## config.mk

```make
export PLATFORM = ihp-sg13g2
export DESIGN_NAME = thunderbird_lamp_controller
export DESIGN_NICKNAME = d
export VERILOG_FILES = /design/src/rtl/thunderbird_lamp_controller.sv
export SDC_FILE = /design/constraint.sdc
export NUM_CORES = 1
export LEC_CHECK = 0
export BUFFER_PORTS_ARGS = -buffer_cell sg13g2_buf_2
export CORE_AREA = 30 30 93 96
export DETAILED_ROUTE_END_ITERATION = 16
export DIE_AREA = 0 0 123 126
export PLACE_DENSITY_LB_ADDON = 0.15
export SLEW_MARGIN = 30
export SYNTH_ARGS = -nofsm -noshare
export SYNTH_HDL_FRONTEND = slang
export SYNTH_SLANG_ARGS = --single-unit
export TNS_END_PERCENT = 100
```

## constraint.sdc

```tcl
create_clock -name clk -period 2.14 [get_ports clk]
set_input_delay 0.214 -clock clk [delete_from_list [all_inputs] [get_ports clk]]
set_output_delay 0.214 -clock clk [all_outputs]
set_load 0.1 [all_outputs]
```

## src/rtl/thunderbird_lamp_controller.sv

```systemverilog
// Thunderbird tail-lamp sequencer: blink prescaler, left/right/hazard arbitration, three-step chase.
// Optional brake overlay is compiled in when THUNDERBIRD_BRAKE_EN is defined.
module thunderbird_lamp_controller #(
    parameter int TICK_DIV = 4
) (
    input  logic clk,
    input  logic reset,
    input  logic left_sw,
    input  logic right_sw,
    input  logic hazard_sw,
`ifdef THUNDERBIRD_BRAKE_EN
    input  logic brake,
`endif
    output logic la,
    output logic lb,
    output logic lc,
    output logic ra,
    output logic rb,
    output logic rc,
    output logic tick,
    output logic busy
);

    localparam int CNT_W = (TICK_DIV > 1) ? $clog2(TICK_DIV) : 1;
    localparam logic [CNT_W-1:0] CNT_MAX = CNT_W'(TICK_DIV - 1);

    typedef enum logic [2:0] {
        IDLE = 3'd0,
        L1   = 3'd1,
        L2   = 3'd2,
        L3   = 3'd3,
        R1   = 3'd4,
        R2   = 3'd5,
        R3   = 3'd6,
        HAZ  = 3'd7
    } state_t;

    logic [CNT_W-1:0] count_reg;
    state_t           state_reg;
    state_t           state_next;
    logic             haz_req;
    logic [2:0]       left_next;
    logic [2:0]       right_next;
    logic [2:0]       left_reg;
    logic [2:0]       right_reg;

    // Blink prescaler: tick is high for the last clock of each step.
    always_ff @(posedge clk or negedge reset) begin
        if (!reset) begin
            count_reg <= '0;
        end else if (tick) begin
            count_reg <= '0;
        end else begin
            count_reg <= count_reg + 1'b1;
        end
    end

    assign tick    = (count_reg == CNT_MAX);
    assign haz_req = hazard_sw | (left_sw & right_sw);

    always_ff @(posedge clk or negedge reset) begin
        if (!reset) begin
            state_reg <= IDLE;
        end else begin
            state_reg <= state_next;
        end
    end

    // Switches are only looked at on tick edges; between ticks the state holds.
    always_comb begin
        state_next = state_reg;
        if (tick) begin
            unique case (state_reg)
                IDLE: begin
                    if (haz_req)       state_next = HAZ;
                    else if (left_sw)  state_next = L1;
                    else if (right_sw) state_next = R1;
                    else               state_next = IDLE;
                end
                L1: begin
                    if (haz_req)       state_next = HAZ;
                    else if (!left_sw) state_next = IDLE;
                    else               state_next = L2;
                end
                L2: begin
                    if (haz_req)       state_next = HAZ;
                    else if (!left_sw) state_next = IDLE;
                    else               state_next = L3;
                end
                R1: begin
                    if (haz_req)        state_next = HAZ;
                    else if (!right_sw) state_next = IDLE;
                    else                state_next = R2;
                end
                R2: begin
                    if (haz_req)        state_next = HAZ;
                    else if (!right_sw) state_next = IDLE;
                    else                state_next = R3;
                end
                // End of chase and hazard-on phase both fall back to dark.
                L3, R3, HAZ: state_next = IDLE;
                default:     state_next = IDLE;
            endcase
        end
    end

    // Lamp decode is taken from next-state so lamps move on the same edge as the state.
    always_comb begin
        left_next  = 3'b000;
        right_next = 3'b000;
        unique case (state_next)
            IDLE:    begin left_next = 3'b000; right_next = 3'b000; end
            L1:      begin left_next = 3'b001; right_next = 3'b000; end
            L2:      begin left_next = 3'b011; right_next = 3'b000; end
            L3:      begin left_next = 3'b111; right_next = 3'b000; end
            R1:      begin left_next = 3'b000; right_next = 3'b100; end
            R2:      begin left_next = 3'b000; right_next = 3'b110; end
            R3:      begin left_next = 3'b000; right_next = 3'b111; end
            HAZ:     begin left_next = 3'b111; right_next = 3'b111; end
            default: begin left_next = 3'b000; right_next = 3'b000; end
        endcase
`ifdef THUNDERBIRD_BRAKE_EN
        // Brake lights every lamp on a side that is not running a chase.
        if (brake) begin
            if (!(state_next inside {L1, L2, L3})) left_next  = 3'b111;
            if (!(state_next inside {R1, R2, R3})) right_next = 3'b111;
        end
`endif
    end

    always_ff @(posedge clk or negedge reset) begin
        if (!reset) begin
            left_reg  <= 3'b000;
            right_reg <= 3'b000;
        end else begin
            left_reg  <= left_next;
            right_reg <= right_next;
        end
    end

    assign {la, lb, lc} = left_reg;
    assign {ra, rb, rc} = right_reg;
    assign busy         = (state_reg != IDLE);

endmodule

```

==> flow_summary.json, run 1 <==
{
  "drv_cap": 0,
  "remaining_drc_errors": 0,
  "clock_sinks": 10,
  "overflow": 0,
  "muxShareOfSynthArea": 0.0187,
  "portBuffers": 12,
  "internal_power_uw": 483,
  "synth-compound-area-share": 0.170,
  "setup_tns_ns": 0,
  "path_cells": "nand2_2, buf_1, inv_2, buf_2",
  "metal3_usage": 0.0270,
  "power_leakage_uw": 0.184,
  "grt_max_degree": 9,
  "syn_to_final_growth_pct": 13.9,
  "initial_core_util": 0.242,
  "netlist_area_um2": 969,
  "cts_tree": "built",
  "top_usage_layer": "Metal2",
  "tap_cells": 0,
  "path_class": "reg2out",
  "cts_resized": 0,
  "dp_hpwl_um": 1540,
  "core_mm2": 0.00401,
  "combPwrFrac": 0.480,
  "cp-start-kind": "flop",
  "rsz0062_at_grt": "no",
  "synth_seq_area_share": 0.506,
  "place_inst": 73,
  "cts_made_buffers": 3,
  "endpoint_kind": "primary output",
  "slew_headroom": 0.913,
  "synth-seq-cells": 10,
  "vdd_ir_drop_max_mv": 1.95,
  "n_antenna_cell": 0,
  "die_area_mm2": 0.0155,
  "initialDrtViolationCount": 27,
  "status": "finished, final reports clean",
  "clockPowerShare": 0.079,
  "hp-class": "in2async",
  "wl_metal2_um": 1020,
  "grt_pass1_wl_um": 2850,
  "max_freq_mhz": 873,
  "post_layout_nonfiller_instances": 76,
  "grtUsagemetal2": 0.0454,
  "setup-violations-final": 0,
  "period_needed_ns": 1.15,
  "cp_max_fo": 6,
  "fin_skew_ns": 0.00127,
  "drive_above_1_share": 0.276,
  "final_cell_mix": "buf_2, dfrbpq_1, o21ai_1, a21oi_1, buf_1",
  "place_congestion": 0.494,
  "h-tree-depth": 1,
  "cts_buffer_depth": 2,
  "cp.arrival_ns": 0.93,
  "drt_first_pass_iters": 3,
  "drv_slew": 0,
  "synthCells": 58,
  "fin_crit_sh": 0.535,
  "routed_wl_um": 1900,
  "critPathRequiredTime_ns": 1.93,
  "ant_nets": 0,
  "grt_pass1_vias": 472,
  "swShare": 0.436,
  "synth_nets": 63,
  "crit_slowest_cell": "dfrbpq_1",
  "vias": 447,
  "synthSimpleGateAreaFrac": 0.227,
  "critPathMaxStageDelay_ns": 0.22,
  "die-height_um": 126,
  "avgSynthCellArea_um2": 16.7,
  "grt_util_metal4": 0,
  "hold_viol_final": 0,
  "synth_comb_area_leader": "simple AND/OR/NAND/NOR gates",
  "num_io_pins": 13,
  "cts_setup_buffers": 0,
  "globalRouteTotalUtil": 0.0175,
  "nets": 83,
  "clk_latency_ns": 0.16,
  "num_rows": 17,
  "cts-root-buf": "buf_2",
  "cellPowerDensity_mw_per_mm2": 776,
  "vias_per_cell": 5.88,
  "switchingPower_uw": 374,
  "antenna_found_initial": 0,
  "yosysWarningCount": 1,
  "synthXorXnorAreaFrac": 0.0150,
  "route.metal4.wl_um": 4,
  "power.total_uw": 857,
  "drv_fanout": 0,
  "tightest_slew_ns": 0.217,
  "final_common_cell": "buf_2",
  "postCtsHoldBufs": 0,
  "dr_wl_metal3_um": 868,
  "p_seq_frac": 0.442,
  "drt-wirelength-per-cell_um": 24.9,
  "yosysUniqueCellTypes": 24,
  "clk_transition_reported_paths_ns": 0.06,
  "fp.dieW_um": 123
}
==> critical path, delay by kind of cell, from the launching register on <==
family	cells	cell delay, ns
AND/OR/NAND/NOR	1	0.10
flip-flops	1	0.22
buffers and inverters	3	0.44
==> cell families (layout without fill, tap and decap cells) <==
kind of cell / after synthesis / count (layout)
simple gates: 23 / 23
flops: 10 / 10
buf+inv: 6 / 24
mux: 1 / 1
xor+xnor: 1 / 1
compound gates: 17 / 17
==> final timing paths <==
| path | slack, ns | to | cells after the start | start |
|---|---|---|---|---|
| max reg2reg | 1.18 | left_reg[2]$_DFF_PN0_ | 5 | count_reg[0]$_DFF_PN0_ |
| min in group clk | 0.29 | count_reg[1]$_DFF_PN0_ | 1 | count_reg[1]$_DFF_PN0_ |
| min reg2reg | 0.29 | count_reg[1]$_DFF_PN0_ | 1 | count_reg[1]$_DFF_PN0_ |
| min | 0.28 | state_reg[1]$_DFF_PN0_ | 1 | reset |
| max | 0.99 | tick | 4 | count_reg[0]$_DFF_PN0_ |
| max in group asynchronous | 1.66 | right_reg[0]$_DFF_PN0_ | 2 | reset |
==> metrics by stage <==
stage / setup slack (ns) / cell area (um2) / utilization / hold WS, ns
final: 0.994 / 1100 / 0.275 / 0.285
after global routing: 0.926 / 1100 / 0.275 / 0.280
after CTS: 0.972 / 1100 / 0.275 / 0.282
after detailed placement: 1.18 / 1080 / 0.268 / 0.271
after global placement: 1.20 / 1080 / 0.268 / 0.271
after floorplan: 0.931 / 969 / - / 0.258
==> metal layers <==
layer | vias up | share of wire
Metal1 | 244 | -
Metal3 | 2 | 0.46
Metal4 | 0 | 0.0021
Metal2 | 201 | 0.54
Metal5 | - | 0
==> power by group through the flow <==
stage	Combinational (uW)	Clock (uW)	Sequential [uW]
6_report	411	67.3	378
5_1_grt	437	74.5	383
4_1_cts	418	70.8	378
3_5_place_dp	417	0	382
3_3_place_gp	423	0	383
2_1_floorplan	187	0	544
==> cell type report <==
| class | instances | area [um2] |
|---|---|---|
| multi-input cells | 42 | 417 |
| fillers | 282 | 2910 |
| clock buffers | 3 | 27.2 |
| repair buffers | 17 | 145 |
| inverters | 4 | 23.6 |
| flip-flops and latches | 10 | 490 |
==> cell usage after synthesis, drive strengths merged <==
cell type	n	area, um2
nor4	1	21.8
or3	1	12.7
a21o	1	12.7
nor3	2	18.1
dfrbpq	10	490
mux2	1	18.1
xor2	1	14.5
or2	3	29.0
nand3	2	18.1
inv	4	23.6
nor2	6	50.8
a21oi	5	45.4
buf	2	38.1
nand2	4	32.7
nand2b	2	18.1
a221oi	1	14.5
a22oi	1	10.8
nor2b	2	18.1
o21ai	9	81.6
Power figures use the tool's default switching activity.
==> run 2, diff against run 1 <==
Settings changed: ABC_AREA set to 1.
Clock period 2.14 ns to 1.1 ns, I/O delays scaled along.
==> run 2 against run 1 <==
Final cell count is 2.6% higher. Highest routed layer unchanged. Synthesized area is 4.1% lower. Sequential power is 91% higher. Largest power group unchanged. Largest cell class unchanged. Setup slack worse by 0.78 ns.
==> flow_summary.json, run 2 <==
{
  "synthTopCellsByArea": "dfrbpq_1, nand2_1, nand2_2, nor2_2, a21oi_1",
  "synth_nets": 66,
  "path_class": "reg2out",
  "grt_max_degree": 8,
  "cp.arrival_ns": 0.77,
  "clockPowerShare": 0.083,
  "final_cell_mix": "buf_2, nand2_1, dfrbpq_1, nand2_2, inv_1",
  "fp.dieW_um": 123,
  "setup-violations-final": 0,
  "seqCellArea_um2": 492,
  "yosysMostFrequentCell": "nand2_1",
  "synth_top_area_share": 0.527,
  "switchingPower_uw": 750,
  "cts-root-buf": "buf_2",
  "cts_tree": "built",
  "combPwrFrac": 0.487,
  "hold_viol_final": 0,
  "n_antenna_cell": 0,
  "power_leakage_uw": 0.184,
  "final_common_cell": "buf_2",
  "max_freq_mhz": 1130,
  "setup_tns_ns": 0,
  "initial_core_util": 0.232,
  "utilization": 0.271,
  "crit_slowest_cell": "dfrbpq_1",
  "clk_transition_reported_paths_ns": 0.06,
  "rsz0062_at_grt": "no",
  "final_cell_area_mm2": 0.00109,
  "grt_pass1_wl_um": 2660,
  "remaining_drc_errors": 0,
  "drt_first_pass_iters": 2,
  "initialDrtViolationCount": 21,
  "drt-wirelength-per-cell_um": 21.3,
  "critPathMaxStageDelay_ns": 0.22,
  "place_congestion": 0.493,
  "die_area_mm2": 0.0155,
  "ys_top_cells_by_count": "nand2_1, dfrbpq_1, inv_1",
  "route.metal4.wl_um": 2,
  "overflow": 0,
  "core_mm2": 0.00401,
  "clock_sinks": 10,
  "cp_max_fo": 5,
  "post_layout_nonfiller_instances": 78,
  "cellPowerDensity_mw_per_mm2": 1550,
  "internal_power_uw": 929,
  "clk_latency_ns": 0.16,
  "synthCells": 61,
  "nets": 84,
  "path_delay_family": "buffers and inverters",
  "cts_buffer_depth": 2,
  "syn_to_final_growth_pct": 17.0,
  "dpl-instance-area_mm2": 0.00105,
  "synth-seq-cells": 10,
  "period_needed_ns": 0.882,
  "swShare": 0.447,
  "grt_pass1_vias": 441,
  "endpoint_kind": "primary output",
  "status": "finished, final reports clean",
  "portBuffers": 12,
  "fin_skew_ns": 0.00102,
  "tightest_slew_ns": 0.217,
  "drv_slew": 0,
  "drv_fanout": 0,
  "critPathRequiredTime_ns": 0.99,
  "nFillCells": 293,
  "slew_headroom": 0.914,
  "drive_above_1_share": 0.474,
  "crit_buf_inv": 2,
  "fin_crit_sh": 0.802,
  "num_rows": 17,
  "antenna_found_initial": 0,
  "avgSynthCellArea_um2": 15.2,
  "place_inst": 74,
  "p_seq_frac": 0.430,
  "path_cells": "nand2_2, inv_2, buf_2",
  "num_io_pins": 13,
  "synth_ff_type": "dfrbpq_1",
  "vdd_ir_drop_max_mv": 16.7,
  "ant_nets": 0,
  "synth_area_leader_cell": "dfrbpq_1",
  "postCtsHoldBufs": 0,
  "tap_cells": 0,
  "hold_slack_ns": 0.133,
  "globalRouteTotalUtil": 0.0165,
  "wl_metal2_um": 871,
  "h-tree-depth": 1,
  "dp_hpwl_um": 1380,
  "dr_wl_metal3_um": 789,
  "netlist_area_um2": 929,
  "routed_wl_um": 1660,
  "drv_cap": 0,
  "hp-class": "in2async",
  "vias": 378,
  "vias_per_cell": 4.85,
  "cp-start-kind": "flop",
  "yosysUniqueCellTypes": 13,
  "synth_seq_area_share": 0.527,
  "yosysWarningCount": 1,
  "cts_resized": 0,
  "multi_input_area_um2": 370,
  "cts_made_buffers": 3,
  "cts_setup_buffers": 0,
  "die-height_um": 126
}
## run 2: cell types whose count changed in the layout (fill, tap and decap cells not counted), moves of 3 or more
cell and delta:
nor2_2 +4, inv_2 +4, o21ai_1 -9, buf_1 -3, nand2_2 +6, nand2_1 +9, inv_1 +4
## run 2: path summary, 6_finish.rpt
kind | from | to | slack (ns) | cells after the start
hold reg to reg | count_reg[0]$_DFF_PN0_ | count_reg[0]$_DFF_PN0_ | 0.29 | 1
setup reg to reg | state_reg[1]$_DFF_PN0_ | left_reg[0]$_DFF_PN0_ | 0.23 | 8
setup / recovery | count_reg[0]$_DFF_PN0_ | tick | 0.22 | 3
min in group clk | count_reg[0]$_DFF_PN0_ | count_reg[0]$_DFF_PN0_ | 0.29 | 1
max in group asynchronous | reset | left_reg[0]$_DFF_PN0_ | 0.71 | 2
hold / removal | reset | right_reg[2]$_DFF_PN0_ | 0.13 | 1
## run 2: cell families after synthesis
logic type | synth area share
AND/OR/NAND/NOR | 0.305
buffers and inverters | 0.0781
flip-flops | 0.527
AO/OA/AOI/OAI | 0.0742
XOR/XNOR | 0.0156
## run 2: through the flow
| step | worst slack, ns | power (uW) |
|---|---|---|
| 2_1_floorplan | 0.0115 | 1400 |
| 3_3_place_gp | 0.263 | 1570 |
| 3_5_place_dp | 0.231 | 1570 |
| 4_1_cts | 0.205 | 1700 |
| 5_1_grt | 0.149 | 1780 |
| 6_report | 0.218 | 1680 |
## run 2: power by group through the flow
stage	Clock [uW]	Combinational [uW]	Sequential, uW
after floorplan	0	328	1070
after global placement	0	837	730
after detailed placement	0	840	728
after CTS	144	837	723
after global routing	158	887	731
final	140	818	722
## run 2: worst register-to-register path, stage delays in order, from the launching register on
cell      delay [ns]
dfrbpq_1        0.22
nor2_2          0.11
nand2b_1        0.11
nand2_2         0.06
nand2_2         0.04
nand2_2         0.09
nand2_1         0.05
nand2_1         0.06
nand2_2         0.03
## run 2: area by class of cell
cell class                      count  share of cell area
Multi-Input combinational cell     39               0.341
Inverter                           12              0.0684
Clock buffer                        4              0.0317
Sequential cell                    10               0.452
Timing Repair Buffer               13               0.107
## run 2: routing by layer
layer   track usage  part of all wire
Metal5            0                 0
Metal4            0            0.0012
Metal2       0.0421              0.52
Metal3       0.0259              0.47
==> run 3, diff against run 2 <==
Clock period 1.1 ns to 0.8 ns, I/O delays scaled along.
==> run 3 against run 2 <==
The run now ends with negative setup slack unresolved. Largest power group unchanged. Non-clock buffer count up 11. Cell area up 9.3%. Clock-buffer cell count unchanged. Sequential share of layout area down 3.6 points. Critical path type is now reg2reg. Total power up 43%.
==> flow_summary.json, run 3 (synthesis results as in run 2) <==
{
  "status": "complete, but fails checks",
  "violations": "negative setup slack",
  "grt_pass1_vias": 426,
  "nFillCells": 277,
  "vias": 418,
  "nets": 95,
  "r2r_slack_ns": -0.04,
  "timing.final.ws_setup_ns": -0.0402,
  "num_rows": 17,
  "ff2ff_path_depth": 8,
  "setup-violations-final": 5,
  "r2r-end": "left_reg[0]$_DFF_PN0_",
  "antenna_found_initial": 0,
  "cts-root-buf": "buf_2",
  "remaining_drc_errors": 0,
  "overflow": 0,
  "cellPowerDensity_mw_per_mm2": 2020,
  "cts_made_buffers": 3,
  "postCtsHoldBufs": 0,
  "grt_max_degree": 9,
  "final_cell_mix": "buf_2, buf_1, nand2_1, nand2_2",
  "crit_buf_inv": 1,
  "cp_common_cell": "nand2_2",
  "fp.dieW_um": 123,
  "drv_cap": 0,
  "cp.arrival_ns": 0.89,
  "power_leakage_uw": 0.182,
  "max_freq_mhz": 1190,
  "clk_latency_ns": 0.16,
  "critPathRequiredTime_ns": 0.85,
  "num_io_pins": 13,
  "n_antenna_cell": 0,
  "drive_above_1_share": 0.461,
  "place_congestion": 0.493,
  "r2r_start": "state_reg[0]$_DFF_PN0_",
  "vias_per_cell": 4.70,
  "post-place-ws_ns": -0.0743,
  "drv_fanout": 0,
  "h-tree-depth": 1,
  "cts_buffer_depth": 2,
  "ant_nets": 0,
  "fin_crit_sh": 1.05,
  "core_mm2": 0.00401,
  "tightest_slew_ns": 0.217,
  "cp-start-kind": "flop",
  "crit_slowest_cell": "dfrbpq_2",
  "routed_wl_um": 1640,
  "drv_slew": 0,
  "slew_headroom": 0.913,
  "hold_viol_final": 0,
  "hp-class": "in2async",
  "drt_first_pass_iters": 2,
  "path_cells": "nor2_2, nand2b_1, nand2_2, nand2_2, nand2_2, nor2_2, inv_2, nand2_2",
  "cts_tree": "built",
  "portBuffers": 12,
  "final_common_cell": "buf_2",
  "fin_skew_ns": 0.00363,
  "path_delay_family": "simple AND/OR/NAND/NOR gates",
  "path_class": "reg2reg",
  "utilization": 0.296,
  "dp_hpwl_um": 1410,
  "syn_to_final_growth_pct": 27.9,
  "vdd_ir_drop_max_mv": 17.1,
  "tap_cells": 0,
  "endpoint_kind": "flop",
  "clock_sinks": 10,
  "die-height_um": 126,
  "initial_core_util": 0.232,
  "grt_pass1_wl_um": 2520,
  "clk_transition_reported_paths_ns": 0.05,
  "cp_max_fo": 6,
  "critPathMaxStageDelay_ns": 0.20,
  "critPathLaunch": "state_reg[0]$_DFF_PN0_",
  "die_area_mm2": 0.0155,
  "initialDrtViolationCount": 12,
  "period_needed_ns": 0.840,
  "rsz0062_at_grt": "yes",
  "globalRouteTotalUtil": 0.0157,
  "drt-wirelength-per-cell_um": 18.5
}
## run 3: worst max path at each step
stage	cells after the start	slack, ns	endpoint
detailed placement	8	-0.07	left_reg[0]$_DFF_PN0_
CTS	8	-0.06	left_reg[0]$_DFF_PN0_
finish	8	-0.04	left_reg[0]$_DFF_PN0_
global placement	8	-0.07	left_reg[0]$_DFF_PN0_
floorplan	7	-0.27	left_reg[0]$_DFF_PN0_
global route	8	-0.10	left_reg[0]$_DFF_PN0_
## run 3: per-stage QoR
| step | instances | TNS [ns] | total power [uW] | instance area (um2) | hold WS [ns] |
|---|---|---|---|---|---|
| floorplan | 61 | -1.34 | 1930 | 940 | 0.177 |
| global placement | 81 | -0.209 | 2210 | 1110 | 0.327 |
| detailed placement | 81 | -0.196 | 2210 | 1110 | 0.332 |
| CTS | 85 | -0.210 | 2410 | 1150 | 0.169 |
| global route | 89 | -0.585 | 2530 | 1190 | 0.162 |
| finish | 89 | -0.101 | 2400 | 1190 | 0.170 |
## run 3: what timing repair did
action / CTS / global route
gates resized for setup: 3 / 2
setup buffers: 0 / 4
endpoints found under the setup margin: 7 / 7
pin swaps: 3 / 0
## run 3: final cells by class
type                       count  area, um2  area share
inverter                      12       78.0      0.0656
clock buffer                   4       34.5      0.0290
timing repair buffer          24        201       0.169
multi-input combinational     39        379       0.319
sequential                    10        495       0.417
## run 3: report_power, final
group / total [uW] / switching, uW / internal, uW
registers: 1010 / 63.9 / 943
logic: 1210 / 889 / 321
clock network: 184 / 95.3 / 88.3
## run 3: routing by layer
layer	routed length, um	part of all wire	vias up	global-route usage
Metal1	-	-	244	-
Metal2	772	0.47	174	0.0323
Metal3	870	0.53	0	0.0304
Metal4	0	0	0	0
Metal5	0	0	-	0
